--- src/rtl/mem_arbiter.sv ---
// Arbitrates one multi-cycle memory port between a read-only fetch requester and a
// read/write data requester, with round-robin under contention and a hang watchdog.
module mem_arbiter #(
    parameter int unsigned ADDR_W  = 32,
    parameter int unsigned DATA_W  = 32,
    parameter int unsigned TIMEOUT = 64
) (
    input  logic              clk,
    input  logic              rst,
    input  logic              i_req,
    input  logic [ADDR_W-1:0] i_addr,
    output logic [DATA_W-1:0] i_rdata,
    output logic              i_done,
    output logic              i_stall,
    input  logic              d_req,
    input  logic              d_wr,
    input  logic [ADDR_W-1:0] d_addr,
    input  logic [DATA_W-1:0] d_wdata,
    output logic [DATA_W-1:0] d_rdata,
    output logic              d_done,
    output logic              d_stall,
    output logic              m_req,
    output logic              m_wr,
    output logic [ADDR_W-1:0] m_addr,
    output logic [DATA_W-1:0] m_wdata,
    input  logic [DATA_W-1:0] m_rdata,
    input  logic              m_ack,
    output logic              err
);

    localparam int unsigned TimerW = $clog2(TIMEOUT) + 1;
    localparam logic [TimerW-1:0] TimerLast = TimerW'(TIMEOUT - 1);

    localparam logic [1:0] StIdle = 2'd0;
    localparam logic [1:0] StBusy = 2'd1;
    localparam logic [1:0] StDone = 2'd2;

    localparam logic OwnFetch = 1'b0;
    localparam logic OwnData  = 1'b1;

    logic [1:0]        state_q, state_d;
    logic              owner_q, owner_d;
    logic              last_grant_q, last_grant_d;
    logic [TimerW-1:0] timer_q, timer_d;
    logic              m_req_q, m_req_d;
    logic              m_wr_q, m_wr_d;
    logic [ADDR_W-1:0] m_addr_q, m_addr_d;
    logic [DATA_W-1:0] m_wdata_q, m_wdata_d;
    logic              i_done_q, i_done_d;
    logic              d_done_q, d_done_d;
    logic [DATA_W-1:0] i_rdata_q, i_rdata_d;
    logic [DATA_W-1:0] d_rdata_q, d_rdata_d;
    logic              err_q, err_d;
    logic              grant_data;

    // Data wins when it is alone, or when both request and fetch was served last.
    assign grant_data = d_req & (~i_req | (last_grant_q == OwnFetch));

    always_comb begin
        state_d      = state_q;
        owner_d      = owner_q;
        last_grant_d = last_grant_q;
        timer_d      = timer_q;
        m_req_d      = m_req_q;
        m_wr_d       = m_wr_q;
        m_addr_d     = m_addr_q;
        m_wdata_d    = m_wdata_q;
        i_done_d     = 1'b0;
        d_done_d     = 1'b0;
        i_rdata_d    = i_rdata_q;
        d_rdata_d    = d_rdata_q;
        err_d        = err_q;

        case (state_q)
            StIdle: begin
                if (i_req || d_req) begin
                    state_d      = StBusy;
                    owner_d      = grant_data ? OwnData : OwnFetch;
                    last_grant_d = grant_data ? OwnData : OwnFetch;
                    timer_d      = '0;
                    m_req_d      = 1'b1;
                    if (grant_data) begin
                        m_addr_d  = d_addr;
                        m_wdata_d = d_wdata;
                        m_wr_d    = d_wr;
                    end else begin
                        m_addr_d  = i_addr;
                        m_wdata_d = '0;
                        m_wr_d    = 1'b0;
                    end
                end
            end
            StBusy: begin
                if (m_ack) begin
                    state_d = StDone;
                    m_req_d = 1'b0;
                    if (owner_q == OwnData) begin
                        d_rdata_d = m_rdata;
                        d_done_d  = 1'b1;
                    end else begin
                        i_rdata_d = m_rdata;
                        i_done_d  = 1'b1;
                    end
                end else if (timer_q == TimerLast) begin
                    // Abort: the requester still gets its done pulse, with zeroed data.
                    state_d = StDone;
                    m_req_d = 1'b0;
                    err_d   = 1'b1;
                    if (owner_q == OwnData) begin
                        d_rdata_d = '0;
                        d_done_d  = 1'b1;
                    end else begin
                        i_rdata_d = '0;
                        i_done_d  = 1'b1;
                    end
                end else begin
                    timer_d = timer_q + TimerW'(1);
                end
            end
            StDone: begin
                state_d = StIdle;
                m_req_d = 1'b0;
            end
            default: begin
                state_d = StIdle;
                m_req_d = 1'b0;
            end
        endcase
    end

    always_ff @(posedge clk) begin
        if (rst) begin
            state_q      <= StIdle;
            owner_q      <= OwnFetch;
            last_grant_q <= OwnFetch;
            timer_q      <= '0;
            m_req_q      <= 1'b0;
            m_wr_q       <= 1'b0;
            m_addr_q     <= '0;
            m_wdata_q    <= '0;
            i_done_q     <= 1'b0;
            d_done_q     <= 1'b0;
            i_rdata_q    <= '0;
            d_rdata_q    <= '0;
            err_q        <= 1'b0;
        end else begin
            state_q      <= state_d;
            owner_q      <= owner_d;
            last_grant_q <= last_grant_d;
            timer_q      <= timer_d;
            m_req_q      <= m_req_d;
            m_wr_q       <= m_wr_d;
            m_addr_q     <= m_addr_d;
            m_wdata_q    <= m_wdata_d;
            i_done_q     <= i_done_d;
            d_done_q     <= d_done_d;
            i_rdata_q    <= i_rdata_d;
            d_rdata_q    <= d_rdata_d;
            err_q        <= err_d;
        end
    end

    assign m_req   = m_req_q;
    assign m_wr    = m_wr_q;
    assign m_addr  = m_addr_q;
    assign m_wdata = m_wdata_q;
    assign i_done  = i_done_q;
    assign d_done  = d_done_q;
    assign i_rdata = i_rdata_q;
    assign d_rdata = d_rdata_q;
    assign err     = err_q;
    assign i_stall = i_req & ~i_done_q;
    assign d_stall = d_req & ~d_done_q;

endmodule

--- config.mk ---
export PLATFORM = ihp-sg13g2
export DESIGN_NAME = mem_arbiter
export DESIGN_NICKNAME = d
export VERILOG_FILES = /design/src/rtl/mem_arbiter.sv
export SDC_FILE = /design/constraint.sdc
export NUM_CORES = 1
export LEC_CHECK = 0
export BUFFER_PORTS_ARGS = -buffer_cell sg13g2_buf_2
export CORE_UTILIZATION = 45
export DETAILED_ROUTE_END_ITERATION = 7
export PLACE_DENSITY = 0.74
export SLEW_MARGIN = 20
export SYNTH_ARGS = -nofsm -noshare
export SYNTH_HDL_FRONTEND = slang
export SYNTH_SLANG_ARGS = --single-unit
--- constraint.sdc ---
create_clock -name clk -period 1.2 [get_ports clk]
set_input_delay 0.06 -clock clk [delete_from_list [all_inputs] [get_ports clk]]
set_output_delay 0.06 -clock clk [all_outputs]
set_load 0.02 [all_outputs]
==> qor.csv, run 1 <==
stage,metric,value,unit
outcome,run_status,"complete, but fails checks",
outcome,failed_checks,fanout limit,
drt,drt_iter0_drc,480,
drt,drcViolationCount,0,
cts,cts.path.max_buffers,3,
cts,cts.root.buffer_cell,sg13g2_buf_8,
timing,report.final.slew_viol_count,0,
critical_path,critical_path_class,reg -> reg,
critical_path,ff2ff_path_depth,7,
finish,antennaDiodeCount,0,
critical_path,crit_fanout,8,
critical_path,setup.reg_to_reg.worst_slack,60,ps
drt,drtAntennaViolNets,0,
timing,finalSetupViolCount,0,
synthesis,netlist_area_before_placement,0.0135,mm^2
synthesis,synth.largest_area_cell,sg13g2_dfrbpq_1,
synthesis,netlist.area_leader.share,51.6,%
pwr,p_leak,714,nW
finish,total_non_filler_cell_area_in_the_finished_layout,0.0207,mm^2
timing,fanout_violations,1,
critical_path,worstSetupEndpointType,flip-flop,
placement,globalplace.congestion,0.546,
drt,via_per_inst,5.50,
global_routing,grt_antenna_before_repair,0,
floorplanning,initial_utilization,45.9,%
cts,cts_tree,done,
floorplanning,rows,45,
timing,period_needed,1140,ps
cts,clock_latency_late_sink,370,ps
floorplanning,top_level_ports,269,
timing,setup_tns,0,ps
global_routing,grt_pass1_vias,8161,
finish,final_layout_size_suffix_gt1_share,25.6,%
finish,nNetsFinal,1596,
floorplanning,die_h,208,um
synthesis,ys_dominant_reg_cell,sg13g2_dfrbpq_1,
cts,ctsHtreeMaxLevel,5,
pwr,cell_internal_pwr,0.0115,W
pwr,worst_ir_drop_vdd,11.6,mV
drt,drtPass1Iterations,5,
timing,clock_skew,5.13,ps
floorplanning,fp.dieArea,0.0433,mm^2
critical_path,worstReg2RegEnd,i_rdata[11],
synthesis,synth.avg_cell_area,16.0,um^2
cts,number_of_sinks_handled_by_clock_tree_synthesis,142,
timing,hold_viol_final,0,
finish,synthToLayoutAreaGrowth,53.3,%
global_routing,grt_pass1_wl,54500,um
timing,fin_crit_sh,94.9,%
pwr,net-switching-power,0.00273,W
pwr,p_sw_share,19.1,%
hold_path,hold_path_end,m_addr[9],
pwr,share_comb_of_total_power,12.4,%
synthesis,yosys.cell_count.top_type,sg13g2_dfrbpq_1,
pwr,power.share.clock,39.8,%
hold_path,min-delay-start,d_addr[9],
hold_path,hold_path.class,in -> reg,
critical_path,regToRegStartpoint,timer_q[3],
cts,tritoncts.num_buffers,49,
critical_path,worst_setup_path_start_kind,flip-flop,
synthesis,synth_area_leaders,"sg13g2_dfrbpq_1 52%, sg13g2_nor3_1 8.8%, sg13g2_a21oi_1 4.9%",
global_routing,overflow,0,
drt,via_count,8113,
floorplanning,n_tap_cell,0,
synthesis,ys.warnings.count,1,
placement,detailed_place.area,0.0173,mm^2
placement,placement.io_buffers,268,
synthesis,seq_area_frac_synth,51.6,%
global_routing,grt_max_degree,17,
hold_path,worst_hold_path.num_cells,4,
timing,tightest_slew_margin_relative_to_the_limit,90.6,%
placement,dpl.hpwl,26800,um
cts,cts.reportedPaths.clkPinSlew,30,ps
timing,grt_setup_unrepaired,true,
timing,max_clk_rate,878,MHz
timing,tightestPinTransition,236,ps
drt,finalWirelength,36300,um
critical_path,cp-startpoint,timer_q[3],
synthesis,netlist-cell-type-count,28,
floorplanning,fp.dieW,208,um
critical_path,critPathRequiredTime,1440,ps
pwr,power.sequential.fraction,47.8,%
drt,routed_wire_length_per_instance,24.6,um
flow_run,timing.max_cap.violations,0,
pwr,power_per_cell_area,691,mW/mm^2
synthesis,synth.ff_latch_count,142,
floorplanning,core_region_area,0.0294,mm^2
global_routing,gr-usage-all-layers,10.9,%
critical_path,timing.critical_path.arrival,1380,ps
synthesis,synthesized_netlist_cell_count,842,
synthesis,synth_common_cells,"142 x sg13g2_dfrbpq_1, 130 x sg13g2_nor3_1, 73 x sg13g2_a21oi_1",
-- per-layer routing --
| layer | routed length (um) | up-vias | global-route usage (%) |
|---|---|---|---|
| Metal1 | - | 4135 | - |
| Metal2 | 19400 | 3691 | 28.2 |
| Metal3 | 14900 | 284 | 16.1 |
| Metal4 | 2030 | 3 | 0.502 |
| Metal5 | 20 | - | 0 |
-- sequential cells by signal, indices dropped and copies added (netlist names) --
| signal | count |
|---|---|
| d_rdata | 32 |
| i_rdata | 32 |
| m_addr | 32 |
| m_wdata | 32 |
| timer_q | 7 |
| state_q | 2 |
| d_done | 1 |
| err | 1 |
| i_done | 1 |
| last_grant_q | 1 |
| m_wr | 1 |
-- worst max-delay path: stages, from the launching register on --
cell and delay, ps:
sg13g2_dfrbpq_1 180, sg13g2_nand4_1 150, sg13g2_o21ai_1 120, sg13g2_buf_2 120, sg13g2_buf_8 90, sg13g2_buf_2 110, sg13g2_and4_1 180, sg13g2_nor3_1 60
-- power groups by stage --
stage | Clock [W] | Sequential, W | Combinational, W
2_1_floorplan | 0 | 0.00699 | 0.000721
3_3_place_gp | 0 | 0.00687 | 0.00149
3_5_place_dp | 0 | 0.00687 | 0.00151
4_1_cts | 0.00571 | 0.00682 | 0.00173
5_1_grt | 0.00595 | 0.00684 | 0.00193
6_report | 0.00567 | 0.00682 | 0.00178
-- repair_timing --
action	in CTS	in global routing
pin swaps	1	7
hold endpoints to repair	124	1
gates resized for setup	0	15
endpoints found under the setup margin	8	74
setup buffers	1	3
hold buffers	103	1
-- logic make-up (layout without fill, tap and decap cells) --
kind of cell	after synthesis	in the layout	synth area share [%]
other	1	142	0.0539
AND/OR/NAND/NOR	391	391	27.8
multiplexers	1	1	0.135
AO/OA/AOI/OAI	148	148	10.5
buffers and inverters	159	650	9.94
flip-flops	142	142	51.6
-- how the worst max path moves through the flow --
stage / end / slack [ps] / cells past startpoint
6_report: i_rdata[11] / 60 / 7
5_1_grt: timer_q[0] / -20 / 6
4_1_cts: timer_q[3] / 50 / 5
3_5_place_dp: d_rdata[19] / 0.5 / 6
3_3_place_gp: i_rdata[4] / 10 / 6
2_1_floorplan: i_rdata[22] / 100 / 9
-- placed cells by master (no fill, tap or decap), drive strengths merged --
| master | instances |
|---|---|
| or4 | 1 |
| nand3 | 2 |
| dfrbpq | 142 |
| buf | 460 |
| a21oi | 73 |
| mux2 | 1 |
| nand3b | 2 |
| a22oi | 33 |
| a221oi | 2 |
| or2 | 3 |
| nor3 | 130 |
| nand4 | 37 |
| nor2b | 35 |
| o21ai | 40 |
| nand2 | 41 |
| and2 | 3 |
| inv | 86 |
| nor2 | 71 |
| tiehi | 142 |
| dlygate4sd3 | 104 |
| and3 | 34 |
| and4 | 32 |
-- final cells by class --
class	count	area (um^2)
Clock inverter	14	76.2
Inverter	72	394
Sequential cell	142	6960
Multi-Input combinational cell	540	5180
Fill cell	1365	8730
Timing Repair Buffer	515	5520
Tie cell	142	1030
Clock buffer	49	1500
-- through the flow --
step	instances	total power (W)	setup WS, ps	hold WS (ps)	util [%]
CTS	1470	0.0143	46.4	0.465	70.0
global route	1474	0.0147	-23.3	3.32	70.3
floorplan	983	0.00772	99.2	183	-
global placement	1303	0.00836	11.6	253	58.9
detailed placement	1303	0.00839	0.459	257	58.9
finish	1474	0.0143	60.7	16.7	70.3
(Power assumes the default switching activity.)
==> inputs of run 2 (changes only) <==
--- a/config.mk
+++ b/config.mk
@@ -6,6 +6,7 @@
 export NUM_CORES = 1
 export LEC_CHECK = 0
 export BUFFER_PORTS_ARGS = -buffer_cell sg13g2_buf_2
+export CORE_ASPECT_RATIO = 1.75
 export CORE_UTILIZATION = 45
 export DETAILED_ROUTE_END_ITERATION = 7
 export PLACE_DENSITY = 0.74
==> run 2 against run 1 <==
The run still ends with fanout limit unresolved; first-iteration DRC count grew 14%; hold slack is essentially flat; via count grew 1.5%; clock power grew 2%; non-clock buffer count grew 1.
==> qor.csv, run 2 (synthesis results as in run 1) <==
stage,metric,value,unit
drt,via_count,8232,
drt,via_per_inst,5.58,
cts,clock_latency_late_sink,370,ps
global_routing,grt_pass1_vias,7995,
timing,setup_tns,0,ps
critical_path,critical-path-max-stage-delay,190,ps
floorplanning,top_level_ports,269,
floorplanning,fp.dieArea,0.0438,mm^2
critical_path,timing.critical_path.arrival,1370,ps
outcome,failed_checks,fanout limit,
pwr,finalPower,0.0144,W
cts,cts.reportedPaths.clkPinSlew,30,ps
cts,number_of_sinks_handled_by_clock_tree_synthesis,142,
timing,tightest_slew_margin_relative_to_the_limit,89.2,%
drt,drtAntennaViolNets,0,
finish,nNetsFinal,1597,
drt,drt_iter0_drc,547,
cts,tritoncts.num_buffers,49,
finish,antennaDiodeCount,0,
critical_path,crit_fanout,8,
timing,grt_setup_unrepaired,false,
pwr,power.share.clock,40.0,%
finish,multi_input_comb_area,0.00518,mm^2
timing,period_needed,1130,ps
global_routing,overflow,0,
critical_path,worst-path-buf-inv,3,
outcome,run_status,"complete, but fails checks",
pwr,p_sw_share,19.7,%
floorplanning,core_region_area,0.0296,mm^2
floorplanning,die_h,264,um
global_routing,grt_max_degree,17,
global_routing,gr-usage-all-layers,11.3,%
drt,route.metal3.wl,15700,um
critical_path,critical_path_class,reg -> reg,
finish,regArea,0.00696,mm^2
critical_path,path_cells,"nand4_1, o21ai_1, buf_8, buf_8, buf_8, and4_1, nor3_1",
pwr,net-switching-power,0.00283,W
timing,hold_viol_final,0,
pwr,cell_internal_pwr,0.0116,W
placement,placement.io_buffers,268,
global_routing,grt_pass1_wl,56500,um
cts,cts.root.buffer_cell,sg13g2_buf_8,
cts,cts.path.max_buffers,3,
floorplanning,initial_utilization,45.5,%
drt,finalWirelength,37300,um
timing,clock_skew,11.9,ps
global_routing,grt_antenna_before_repair,0,
critical_path,critical-path-top-cell-by-count,sg13g2_buf_8,
finish,synthToLayoutAreaGrowth,54.5,%
flow_run,timing.max_cap.violations,0,
finish,layout_common_cells,"291 x sg13g2_buf_2, 142 x sg13g2_tiehi, 138 x sg13g2_dfrbpq_1",
pwr,power_per_cell_area,692,mW/mm^2
critical_path,crit_path_top_delay_cell,sg13g2_dfrbpq_2,
drt,wl_metal4,1730,um
critical_path,critPathRequiredTime,1440,ps
floorplanning,n_tap_cell,0,
cts,ctsHtreeMaxLevel,5,
placement,dpl.hpwl,27300,um
cts,cts_tree,done,
drt,drtPass1Iterations,5,
drt,routed_wire_length_per_instance,25.3,um
floorplanning,rows,60,
critical_path,worst_setup_path_start_kind,flip-flop,
timing,max_clk_rate,882,MHz
drt,route.layer.metal2.wl,19800,um
floorplanning,fp.dieW,166,um
timing,fanout_violations,1,
timing,fin_crit_sh,94.5,%
pwr,p_leak,729,nW
timing,finalSetupViolCount,0,
pwr,worst_ir_drop_vdd,13.5,mV
timing,tightestPinTransition,270,ps
placement,globalplace.congestion,0.592,
pwr,power.sequential.fraction,47.4,%
critical_path,worstSetupEndpointType,flip-flop,
finish,filler_cell_count,1351,
drt,drcViolationCount,0,
finish,leading_cell_type_in_the_layout_fill_and_taps_excluded,sg13g2_buf_2,
pwr,share_comb_of_total_power,12.6,%
hold_path,hold_path.class,in -> reg,
timing,report.final.slew_viol_count,0,
finish,final_layout_size_suffix_gt1_share,26.0,%
critical_path,critical-path-top-delay-family,simple AND/OR/NAND/NOR gates,
==> run 2: worst paths after layout <==
check / end / start / cells past startpoint / slack [ps]
hold / removal: m_addr[15] / d_addr[15] / 4 / 20
hold reg to reg: timer_q[6] / timer_q[6] / 2 / 270
setup / recovery: i_rdata[29] / timer_q[3] / 7 / 70
setup reg to reg: i_rdata[29] / timer_q[3] / 7 / 70
==> run 2: tightest hold or removal path, stage by stage <==
cell and delay (ps):
sg13g2_buf_2 60, sg13g2_and3_1 70, sg13g2_nor3_1 110, sg13g2_nor3_1 50
==> run 2: stage by stage <==
step                setup WS, ps  util (%)  hold slack [ps]  instances  instance area (um^2)
finish                      66.0      70.3             17.1       1475                 20800
global route                3.17      70.3             1.89       1475                 20800
CTS                         23.2      69.9             1.72       1468                 20700
detailed placement          12.8      59.0              259       1304                 17500
global placement            24.4      59.0              254       1304                 17500
floorplan                   99.2         -              183        983                 14500
==> run 2: routing by layer <==
metal   vias up  track usage (%)  share of wire, %
Metal1     4156                -                 -
Metal5        -                0             0.019
Metal3      276             16.3                42
Metal4        2           0.0944               4.6
Metal2     3798             30.8                53
==> run 2: final cells by class <==
type,count,share of cell area (%)
Sequential cell,142,33.4
Timing Repair Buffer,516,27.3
Multi-Input combinational cell,540,24.9
Clock buffer,49,7.22
Tie cell,142,4.95
Inverter,72,1.89
Clock inverter,14,0.366
==> run 2: repair_timing <==
| item | CTS | global route |
|---|---|---|
| endpoints found under the setup margin | 4 | 67 |
| setup buffers | 0 | 7 |
| resized for setup | 1 | 14 |
| pin swaps | 0 | 6 |
| endpoints found under the hold margin | 125 | 1 |
| hold buffers | 101 | 1 |
==> run 2: power by group through the flow <==
| stage | clock (W) | combinational, W | sequential (W) |
|---|---|---|---|
| final | 0.00577 | 0.00182 | 0.00682 |
| after global routing | 0.00608 | 0.00197 | 0.00684 |
| after CTS | 0.00584 | 0.00177 | 0.00682 |
| after detailed placement | 0 | 0.00155 | 0.00687 |
| after global placement | 0 | 0.00153 | 0.00686 |
| after floorplan | 0 | 0.000721 | 0.00699 |
